==> config.mk <==
export PLATFORM = asap7
export DESIGN_NAME = xvc_jtag_shifter
export DESIGN_NICKNAME = d
export VERILOG_FILES = /design/src/rtl/xvc_pkg.sv /design/src/rtl/xvc_tck_phase_counter.sv /design/src/rtl/xvc_jtag_shifter.sv
export SDC_FILE = /design/constraint.sdc
export NUM_CORES = 1
export LEC_CHECK = 0
export ABC_AREA = 1
export BUFFER_PORTS_ARGS = -buffer_cell BUFx4_ASAP7_75t_R
export CORE_ASPECT_RATIO = 2
export CORE_MARGIN = 1
export CORE_UTILIZATION = 55
export CORNER = TC
export CTS_CLUSTER_DIAMETER = 30
export CTS_CLUSTER_SIZE = 20
export DETAILED_ROUTE_END_ITERATION = 16
export GPL_TIMING_DRIVEN = 0
export PLACE_DENSITY_LB_ADDON = 0.12
export SYNTH_ARGS = -nofsm -noshare
export SYNTH_HDL_FRONTEND = slang
export SYNTH_SLANG_ARGS = --single-unit
export TNS_END_PERCENT = 100
==> constraint.sdc <==
# times in ps, capacitances in fF
create_clock -name clock -period 1530 [get_ports clock]
set_input_delay 153 -clock clock [delete_from_list [all_inputs] [get_ports clock]]
set_output_delay 153 -clock clock [all_outputs]
set_load 3 [all_outputs]
==> src/rtl/xvc_pkg.sv <==
// Shared types and defaults for the XVC JTAG shift engine.
package xvc_pkg;

    localparam int WORD_W_DEF   = 32;
    localparam int HALF_W_DEF   = 16;
    localparam int DEFAULT_HALF = 4;

    // Engine states. SHIFT_LO/SHIFT_HI are the two TCK half-periods of one bit.
    typedef enum logic [2:0] {
        ST_IDLE     = 3'd0,
        ST_LOAD     = 3'd1,
        ST_SHIFT_LO = 3'd2,
        ST_SHIFT_HI = 3'd3,
        ST_EMIT     = 3'd4
    } xvc_state_e;

endpackage

==> src/rtl/xvc_tck_phase_counter.sv <==
// TCK half-period timer: loaded with the half-period on entry to a phase,
// counts (half-1) down to 0 and reports phase_done while at 0.
module xvc_tck_phase_counter #(
    parameter int HALF_W = 16
) (
    input  logic              clock,
    input  logic              reset,
    input  logic              load,
    input  logic [HALF_W-1:0] half,
    output logic              phase_done
);

    logic [HALF_W-1:0] cnt;

    // Reload at phase entry, otherwise count down and park at zero.
    always_ff @(posedge clock or negedge reset) begin
        if (!reset) begin
            cnt <= '0;
        end else if (load) begin
            cnt <= half - HALF_W'(1);
        end else if (cnt != '0) begin
            cnt <= cnt - HALF_W'(1);
        end
    end

    assign phase_done = (cnt == '0);

endmodule

==> src/rtl/xvc_jtag_shifter.sv <==
// Bit-level JTAG engine for one XVC "shift:" command: consumes TMS/TDI words,
// toggles TCK at the programmed half-period and returns packed TDO words.
//
// Handshakes: every stream (start, vec, tdo) transfers on a rising clock edge
// where valid && ready are both high. A producer holds valid and its payload
// stable until that edge; ready may depend only on engine state, never on valid.
module xvc_jtag_shifter
    import xvc_pkg::*;
#(
    parameter int WORD_W       = WORD_W_DEF,
    parameter int HALF_W       = HALF_W_DEF,
    parameter int DEFAULT_HALF = xvc_pkg::DEFAULT_HALF
) (
    input  logic              clock,
    input  logic              reset,
    input  logic              start_valid,
    output logic              start_ready,
    input  logic [31:0]       num_bits,
    input  logic              vec_valid,
    output logic              vec_ready,
    input  logic [WORD_W-1:0] vec_tms,
    input  logic [WORD_W-1:0] vec_tdi,
    output logic              tdo_valid,
    input  logic              tdo_ready,
    output logic [WORD_W-1:0] tdo_data,
    output logic              tdo_last,
    input  logic              tck_half_valid,
    input  logic [HALF_W-1:0] tck_half,
    output logic              busy,
    output logic              jtag_tck,
    output logic              jtag_tms,
    output logic              jtag_tdi,
    input  logic              jtag_tdo,
    output xvc_state_e        dbg_state
);

    localparam int IDX_W = $clog2(WORD_W);
    localparam logic [IDX_W-1:0] IDX_LAST = IDX_W'(WORD_W - 1);

    xvc_state_e        state, state_next;
    logic [31:0]       remaining, rem_next;
    logic [IDX_W-1:0]  index, idx_next;
    logic [WORD_W-1:0] tms_w, tms_w_next;
    logic [WORD_W-1:0] tdi_w, tdi_w_next;
    logic [WORD_W-1:0] tdo_sr, tdo_sr_next;
    logic [HALF_W-1:0] half_q;
    logic              phase_load;
    logic              phase_done;

    assign dbg_state = state;

    // A fresh phase starts whenever the FSM enters one of the two shift states.
    assign phase_load = ((state_next == ST_SHIFT_LO) || (state_next == ST_SHIFT_HI))
                        && (state_next != state);

    xvc_tck_phase_counter #(
        .HALF_W (HALF_W)
    ) u_phase (
        .clock      (clock),
        .reset      (reset),
        .load       (phase_load),
        .half       (half_q),
        .phase_done (phase_done)
    );

    // Next-state logic plus next values of the datapath registers.
    always_comb begin
        state_next  = state;
        rem_next    = remaining;
        idx_next    = index;
        tms_w_next  = tms_w;
        tdi_w_next  = tdi_w;
        tdo_sr_next = tdo_sr;
        case (state)
            ST_IDLE: begin
                if (start_valid) begin
                    rem_next = num_bits;
                    if (num_bits != 32'd0) begin
                        state_next = ST_LOAD;
                    end
                end
            end
            ST_LOAD: begin
                if (vec_valid) begin
                    tms_w_next  = vec_tms;
                    tdi_w_next  = vec_tdi;
                    tdo_sr_next = '0;
                    idx_next    = '0;
                    state_next  = ST_SHIFT_LO;
                end
            end
            ST_SHIFT_LO: begin
                // Leaving LO is the edge that raises TCK: capture TDO here.
                if (phase_done) begin
                    tdo_sr_next[index] = jtag_tdo;
                    state_next         = ST_SHIFT_HI;
                end
            end
            ST_SHIFT_HI: begin
                if (phase_done) begin
                    rem_next = (remaining != 32'd0) ? remaining - 32'd1 : 32'd0;
                    idx_next = index + IDX_W'(1);
                    if ((rem_next == 32'd0) || (index == IDX_LAST)) begin
                        state_next = ST_EMIT;
                    end else begin
                        state_next = ST_SHIFT_LO;
                    end
                end
            end
            ST_EMIT: begin
                if (tdo_ready) begin
                    state_next = (remaining != 32'd0) ? ST_LOAD : ST_IDLE;
                end
            end
            default: begin
                state_next = ST_IDLE;
            end
        endcase
    end

    // State and datapath registers.
    always_ff @(posedge clock or negedge reset) begin
        if (!reset) begin
            state     <= ST_IDLE;
            remaining <= '0;
            index     <= '0;
            tms_w     <= '0;
            tdi_w     <= '0;
            tdo_sr    <= '0;
        end else begin
            state     <= state_next;
            remaining <= rem_next;
            index     <= idx_next;
            tms_w     <= tms_w_next;
            tdi_w     <= tdi_w_next;
            tdo_sr    <= tdo_sr_next;
        end
    end

    // Half-period register; only writable while idle, 0 maps to 1.
    always_ff @(posedge clock or negedge reset) begin
        if (!reset) begin
            half_q <= HALF_W'(DEFAULT_HALF);
        end else if ((state == ST_IDLE) && tck_half_valid) begin
            half_q <= (tck_half == '0) ? HALF_W'(1) : tck_half;
        end
    end

    // Registered outputs, derived from the next state so they line up with it.
    always_ff @(posedge clock or negedge reset) begin
        if (!reset) begin
            start_ready <= 1'b1;
            busy        <= 1'b0;
            vec_ready   <= 1'b0;
            tdo_valid   <= 1'b0;
            tdo_data    <= '0;
            tdo_last    <= 1'b0;
            jtag_tck    <= 1'b0;
            jtag_tms    <= 1'b0;
            jtag_tdi    <= 1'b0;
        end else begin
            start_ready <= (state_next == ST_IDLE);
            busy        <= (state_next != ST_IDLE);
            vec_ready   <= (state_next == ST_LOAD);
            tdo_valid   <= (state_next == ST_EMIT);
            jtag_tck    <= (state_next == ST_SHIFT_HI);
            // TMS/TDI change only when a bit's low phase begins, otherwise hold.
            if (state_next == ST_SHIFT_LO) begin
                jtag_tms <= tms_w_next[idx_next];
                jtag_tdi <= tdi_w_next[idx_next];
            end
            if ((state == ST_SHIFT_HI) && (state_next == ST_EMIT)) begin
                tdo_data <= tdo_sr_next;
                tdo_last <= (rem_next == 32'd0);
            end
        end
    end

endmodule

==> results_dict.tcl, run 1 <==
set metrics [dict create \
    worst_pin_slew_ps 181 \
    drive_gt1_frac 0.219 \
    avgSynthCellArea_um2 0.128 \
    cap_violations 0 \
    placed_area_um2 230 \
    synth_top_area_share 0.397 \
    cp-end-kind "flip-flop" \
    grtUsagem2 0.256 \
    nets 2049 \
    power_leakage_nw 216 \
    grtUsagem4 0.0233 \
    cts.sinks 207 \
    boundaryPins 162 \
    cts_max_level 1 \
    ctsHoldBuffers 0 \
    start_util 0.560 \
    dieHeight_um 28.8 \
    antenna_cells 0 \
    wire_per_inst_um 2.26 \
    vias 14692 \
    cts_root_buf "BUFx8" \
    cp_data_required_time_ps 1594 \
    path_class "flip-flop to flip-flop" \
    cts_buffers 14 \
    drtPass1Iterations 4 \
    synthSimpleGateAreaFrac 0.265 \
    ys_warn_count 1 \
    synth_cells 1547 \
    cp_slowest_cell "DFFASRHQNx1" \
    postCtsSetupBuffers 0 \
    synth_compound_area_frac 0.211 \
    grt_remaining_overflow 0 \
    grt_pass1_vias 14009 \
    cp_max_fo 5 \
    r2r_slack_ps 904 \
    slew_viol_final 0 \
    ir_drop_mv 0.745 \
    critical_path_arrival_ps 690 \
    port_buffers 159 \
    period_needed_ps 626 \
    hp-class "flip-flop to flip-flop" \
    finalSetupViolations 0 \
    cts_buffer_depth 3 \
    drtIter0Drc 340 \
    drtAntennaViolNets 0 \
    cpPeakStageDelay_ps 91 \
    synth_xor_area_frac 0.0260 \
    ys_async_sr_fraction 1.00 \
    ys.flop_type "DFFASRHQNx1" \
    hpwlAfterDp_um 3890 \
    ys_types 41 \
    yosysSeqAreaShare 0.397 \
    grt_busiest_layer "M3" \
    final_hold_viol_count 0 \
    clkSlewWorstSetupHoldPaths_ps 16 \
    fmax_mhz 1600 \
    synth_comb_area_leader "simple AND/OR/NAND/NOR gates" \
    rows 98 \
    synth.most_common_cell "INVx1" \
    post_cts_resized 0 \
    powerDensity_nw_per_um2 1050 \
    clk_latency_ps 85 \
    cts_tree "built" \
    total_power_w 0.000246 \
    final_core_util 0.664 \
    synth_top_area_cell "DFFASRHQNx1" \
    ys_ff_latch 207 \
    core_um2 353 \
    die_x_um 15.4 \
    grt_pass1_wl_um 7400 \
    vias_per_cell 6.91 \
    cpMostUsedCell "NAND2x1" \
    gp_congestion 0.687 \
    grt_max_degree 81 \
    dieArea_um2 444 \
    clock-skew-final_ps 8.98 \
    slew_headroom 0.436 \
    ys_top_cells_by_area "DFFASRHQNx1 40%, AO21x1 9.6%, NOR2x1 9.4%" \
    synth_area_um2 198 \
    start_kind "flip-flop" \
    grt_setup_unrepaired "no" \
    drc 0 \
    use_m3 0.313 \
    fin_area_um2 234 \
    synthToLayoutAreaGrowth_pct 18.5 \
    synth_common_cells "245 x INVx1, 218 x AO21x1, 213 x NOR2x1" \
    drt-total-wl_um 4800 \
    status "completed" \
    finalSetupTns_ps 0 \
    fin_crit_sh 0.409 \
    grt_usage 0.130 \
    synth_adder_area_share 0.000664 \
    path_cells "NAND2x1, NOR2x1, NAND2x1, NOR2x1, NAND2x1, XOR2x2, AOI21x1, NOR2x1, NAND3x1, OAI21x1, OAI21x1, NAND2x1, NAND2x1, NAND2x1, NAND2x2, NOR2x1, NAND2x1, AND2x2, OA21x2" \
]
## worst max-delay path: cells and delay by family, from the launching register on
kind | cells | cell delay, ps
DFF | 1 | 91
xor gates and xnor gates | 1 | 32
AOI/OAI and AO/OA | 4 | 76
and+or+nand+nor | 14 | 400
## cells in the final DEF (no fill, tap or decap), types with 2 or more instances in the layout
cell type	n
INVx1	245
BUFx2	101
OA21x2	24
AND2x2	37
XOR2x2	30
BUFx24	2
DFFASRHQNx1	207
BUFx4f	2
NAND2x2	17
AO21x1	218
NAND2x1	106
OR4x1	19
OAI21x1	70
NOR2x1	213
AO32x1	40
OR3x1	31
AOI22x1	2
NAND3x1	30
AND3x1	44
BUFx3	3
AOI21x1	34
BUFx8	3
AND4x1	14
BUFx4	158
TIEHIx1	207
OR2x2	4
NOR2x2	13
AO221x1	18
NOR3x1	5
BUFx16f	11
BUFx6f	6
## where the power goes
group | total [W] | switching (W) | internal (W)
Clock | 0.000116 | 0.0000576 | 0.0000579
Combinational | 0.0000200 | 0.0000112 | 0.00000863
Sequential | 0.000111 | 0.000000104 | 0.000111
Total | 0.000246 | 0.0000689 | 0.000177
## state kept, by name, indices dropped and copies added (netlist names)
name         flops
jtag_tms         1
jtag_tck         1
remaining       32
start_ready      1
dbg_state        3
half_q          16
tdo_sr          32
index            5
jtag_tdi         1
u_phase.cnt     16
tms_w           32
vec_ready        1
tdo_last         1
tdo_data        32
busy             1
tdi_w           32
## stage by stage
| stage | hold WS (ps) | instances | setup slack, ps |
|---|---|---|---|
| floorplan | 55.6 | 1753 | 968 |
| global placement | 57.2 | 2108 | 897 |
| detailed placement | 58.3 | 2110 | 892 |
| CTS | 58.9 | 2126 | 914 |
| global route | 61.0 | 2126 | 891 |
| finish | 59.1 | 2126 | 904 |
## kinds of logic after synthesis
| logic type | after synthesis |
|---|---|
| fa+ha+maj | 1 |
| xor+xnor | 32 |
| compound gates | 409 |
| buf+inv | 359 |
| simple gates | 538 |
| flops | 207 |
| other cells | 1 |
## path summary, 6_finish.rpt
kind	startpoint	endpoint	cells after the start
min in group asynchronous	reset	tms_w[27]	1
hold reg to reg	tdo_sr[22]	tdo_sr[22]	1
hold / removal	tdo_sr[22]	tdo_sr[22]	1
setup / recovery	remaining[13]	u_phase.cnt[5]	19
setup reg to reg	remaining[13]	u_phase.cnt[5]	19
max in group asynchronous	reset	start_ready	2
## final cells by class
cell class              instances  area (µm²)
repair buffers                161        17.1
clock buffers                  14        4.05
clock inverters                 2       0.729
plain buffers                 112        8.85
fillers                      1966         119
multi-input cells             980        99.4
flip-flops and latches        207        78.5
inverters                     247        10.8
well taps                     196        5.72
tie cells                     207        9.05
## layer usage
metal | wire [µm] | part of all wire | vias up
M1 | - | - | 5550
M2 | 1480 | 0.31 | 8063
M3 | 2730 | 0.57 | 946
M4 | 426 | 0.089 | 127
M5 | 151 | 0.031 | 4
M6 | 3 | 0.00062 | 2
M7 | 7 | 0.0015 | -
Power figures use the tool's default switching activity.
==> inputs of run 2 (changes only) <==
Settings changed: ABC_AREA 1 to 0.
Clock period 1530 ps to 630 ps, I/O delays scaled along.
==> run 2 against run 1 <==
  * Combinational power grew to 47 times the previous value
  * Sequential share of layout area is 3.4 points higher
  * Design area decreased by 9.2%
  * Die area down 9.9%
  * Power rose to 7.5 times the previous value
  * Clock power rose by 140%
  * Non-clock buffer count is 21 lower
==> results_dict.tcl, run 2 <==
set metrics [dict create \
    ys.flop_type "DFFASRHQNx1" \
    grt_usage 0.130 \
    placed_area_um2 208 \
    combinationalPowerShare 0.510 \
    grt_remaining_overflow 0 \
    setup_slack_ps 22.4 \
    die_x_um 14.7 \
    grt_pass1_wl_um 6550 \
    synth_top_area_cell "DFFASRHQNx1" \
    core_um2 316 \
    port_buffers 161 \
    clk_latency_ps 84 \
    cts_root_buf "BUFx8" \
    critical_path_arrival_ps 670 \
    fillerInstances 1740 \
    antenna_cells 0 \
    drive_gt1_frac 0.315 \
    cp_max_fo 10 \
    status "completed" \
    vias 13285 \
    synth_cells 1211 \
    synth_comb_area_leader "compound AO/OA/AOI/OAI gates" \
    dp_cells 1766 \
    mostFrequentLayoutCells "207 x DFFASRHQNx1, 207 x TIEHIx1, 161 x BUFx4" \
    synth_top_area_share 0.446 \
    ys_types 47 \
    boundaryPins 162 \
    yosysSeqAreaShare 0.446 \
    dieArea_um2 400 \
    period_needed_ps 608 \
    nets 1717 \
    ys_ff_latch 207 \
    synth_area_um2 176 \
    start_util 0.557 \
    drtIter0Drc 319 \
    clkSlewWorstSetupHoldPaths_ps 16 \
    worst_pin_slew_ps 192 \
    finalSetupViolations 0 \
    slew_viol_final 0 \
    synth_xor_area_frac 0.0292 \
    r2r_slack_ps 22 \
    powerDensity_nw_per_um2 8710 \
    grt_max_degree 81 \
    wire_per_inst_um 2.44 \
    clkPwrFrac 0.153 \
    cts_tree "built" \
    clock-skew-final_ps 9.17 \
    final_cells 1784 \
    ys_async_sr_fraction 1.00 \
    fin_crit_sh 0.964 \
    finalSetupTns_ps 0 \
    cts_buffers 14 \
    r2r-end "jtag_tms" \
    hpwlAfterDp_um 3420 \
    synth_common_cells "207 x DFFASRHQNx1, 133 x AO21x1, 116 x OA21x2" \
    holdCritStartpoint "tck_half[15]" \
    vias_per_cell 7.45 \
    start_kind "flip-flop" \
    ff2ff_path_depth 16 \
    place_ws_ps 19.8 \
    cp_data_required_time_ps 692 \
    cts_max_level 1 \
    p_int_w 0.00115 \
    dieHeight_um 27.3 \
    power_leakage_nw 158 \
    cap_violations 0 \
    ys_top_cells_by_area "DFFASRHQNx1 45%, OA21x2 6.7%, AO21x1 6.6%" \
    fmax_mhz 1650 \
    cts.sinks 207 \
    seqPwrFrac 0.337 \
    swShare 0.381 \
    cp-end-kind "flip-flop" \
    drt-total-wl_um 4350 \
    path_class "flip-flop to flip-flop" \
    postCtsSetupBuffers 0 \
    grt_pass1_vias 12395 \
    rr_startpoint "dbg_state[2]" \
    gp_congestion 0.647 \
    rows 93 \
    ys_warn_count 1 \
    p_switching_w 0.000705 \
    synthSimpleGateAreaFrac 0.217 \
    final_hold_viol_count 0 \
    cts_buffer_depth 3 \
    avgSynthCellArea_um2 0.145 \
    hp-class "primary input to flip-flop" \
    synth_compound_area_frac 0.245 \
    synth.most_common_cell "DFFASRHQNx1" \
    hold_path_end "half_q[15]" \
    ir_drop_mv 2.73 \
    slew_headroom 0.400 \
    synth_adder_area_share 0 \
    drc 0 \
    fin_area_um2 213 \
    grt_setup_unrepaired "no" \
    synthToLayoutAreaGrowth_pct 20.8 \
    drtPass1Iterations 4 \
    hold_path_depth 2 \
    drtAntennaViolNets 0 \
]
## run 2: cell count changes after synthesis, moves of 21 or more
| cell | before | now |
|---|---|---|
| AND3x1 | 44 | 108 |
| INVx1 | 245 | 87 |
| AND4x1 | 14 | 41 |
| XNOR2x2 | 1 | 29 |
| AO32x1 | 40 | 17 |
| NOR2x1 | 213 | 34 |
| XOR2x2 | 30 | 3 |
| AO21x1 | 218 | 133 |
| BUFx2 | 101 | 72 |
| NAND3x1 | 30 | 8 |
| AOI211x1 | 0 | 39 |
| OAI21x1 | 70 | 7 |
| NAND2x1 | 106 | 85 |
| OA21x2 | 24 | 116 |
## run 2: critical path, cell delays in order (launching register included)
cell         delay [ps]
DFFASRHQNx1          82
INVx2                28
OR3x1                41
NOR3x1               27
BUFx2                47
NAND2x1              39
OA21x2               30
OA22x2               25
BUFx2                32
INVx2                38
BUFx2                53
AOI211x1             22
OR3x1                33
AND3x1               18
OR3x1                28
AND3x1               20
AOI21x1              12
## run 2: how the worst max path moves through the flow
| stage | start | slack [ps] | cells after the start | to |
|---|---|---|---|---|
| 3_3_place_gp | dbg_state[2] | 25 | 16 | jtag_tdi |
| 4_1_cts | dbg_state[2] | 18 | 16 | jtag_tms |
| 2_1_floorplan | remaining[0] | 91 | 14 | u_phase.cnt[14] |
| 3_5_place_dp | dbg_state[2] | 20 | 16 | jtag_tdi |
| 5_1_grt | dbg_state[2] | 9 | 16 | jtag_tms |
| 6_report | dbg_state[2] | 22 | 16 | jtag_tms |
## run 2: layout make-up
| cell class | count | area, µm² | share of cell area |
|---|---|---|---|
| multi-input cells | 828 | 86.6 | 0.407 |
| well taps | 186 | 5.42 | 0.0255 |
| clock inverters | 1 | 0.350 | 0.00164 |
| flip-flops and latches | 207 | 78.5 | 0.369 |
| inverters | 88 | 3.88 | 0.0182 |
| repair buffers | 165 | 17.5 | 0.0822 |
| plain buffers | 87 | 7.04 | 0.0331 |
| tie cells | 207 | 9.05 | 0.0426 |
| clock buffers | 15 | 4.37 | 0.0206 |
## run 2: power groups by stage
stage	sequential, W	clock [W]	combinational, W
floorplan	0.000614	0	0.000799
global placement	0.000629	0	0.000926
detailed placement	0.000630	0	0.000935
finish	0.000624	0.000284	0.000946
CTS	0.000623	0.000286	0.000938
global route	0.000631	0.000298	0.000979
## run 2: kinds of logic (layout without fill, tap and decap cells)
| group | Yosys count | count (layout) |
|---|---|---|
| AO/OA/AOI/OAI | 389 | 389 |
| XOR/XNOR | 32 | 32 |
| buffers and inverters | 175 | 356 |
| flip-flops | 207 | 207 |
| other | 1 | 207 |
| AND/OR/NAND/NOR | 407 | 407 |
## run 2: stage by stage
| stage | power, W | util | hold slack (ps) |
|---|---|---|---|
| after floorplan | 0.00141 | - | 36.3 |
| final | 0.00185 | 0.673 | 9.33 |
| after global placement | 0.00156 | 0.655 | 58.5 |
| after CTS | 0.00185 | 0.673 | 1.01 |
| after global routing | 0.00191 | 0.673 | 4.97 |
| after detailed placement | 0.00156 | 0.658 | 58.7 |
## run 2: what timing repair did
action                     4_1_cts  5_1_grt
hold endpoints to repair        51        9
hold buffers                     1        1
gates resized for setup          0        1
setup endpoints to repair        0        2
## run 2: per-layer routing
metal,vias to the layer above,wire length (µm),track usage
M1,4876,-,-
M5,2,204,0.0396
M2,7307,1260,0.246
M6,2,0,0
M7,-,7,0.00182
M4,169,418,0.0269
M3,929,2460,0.311
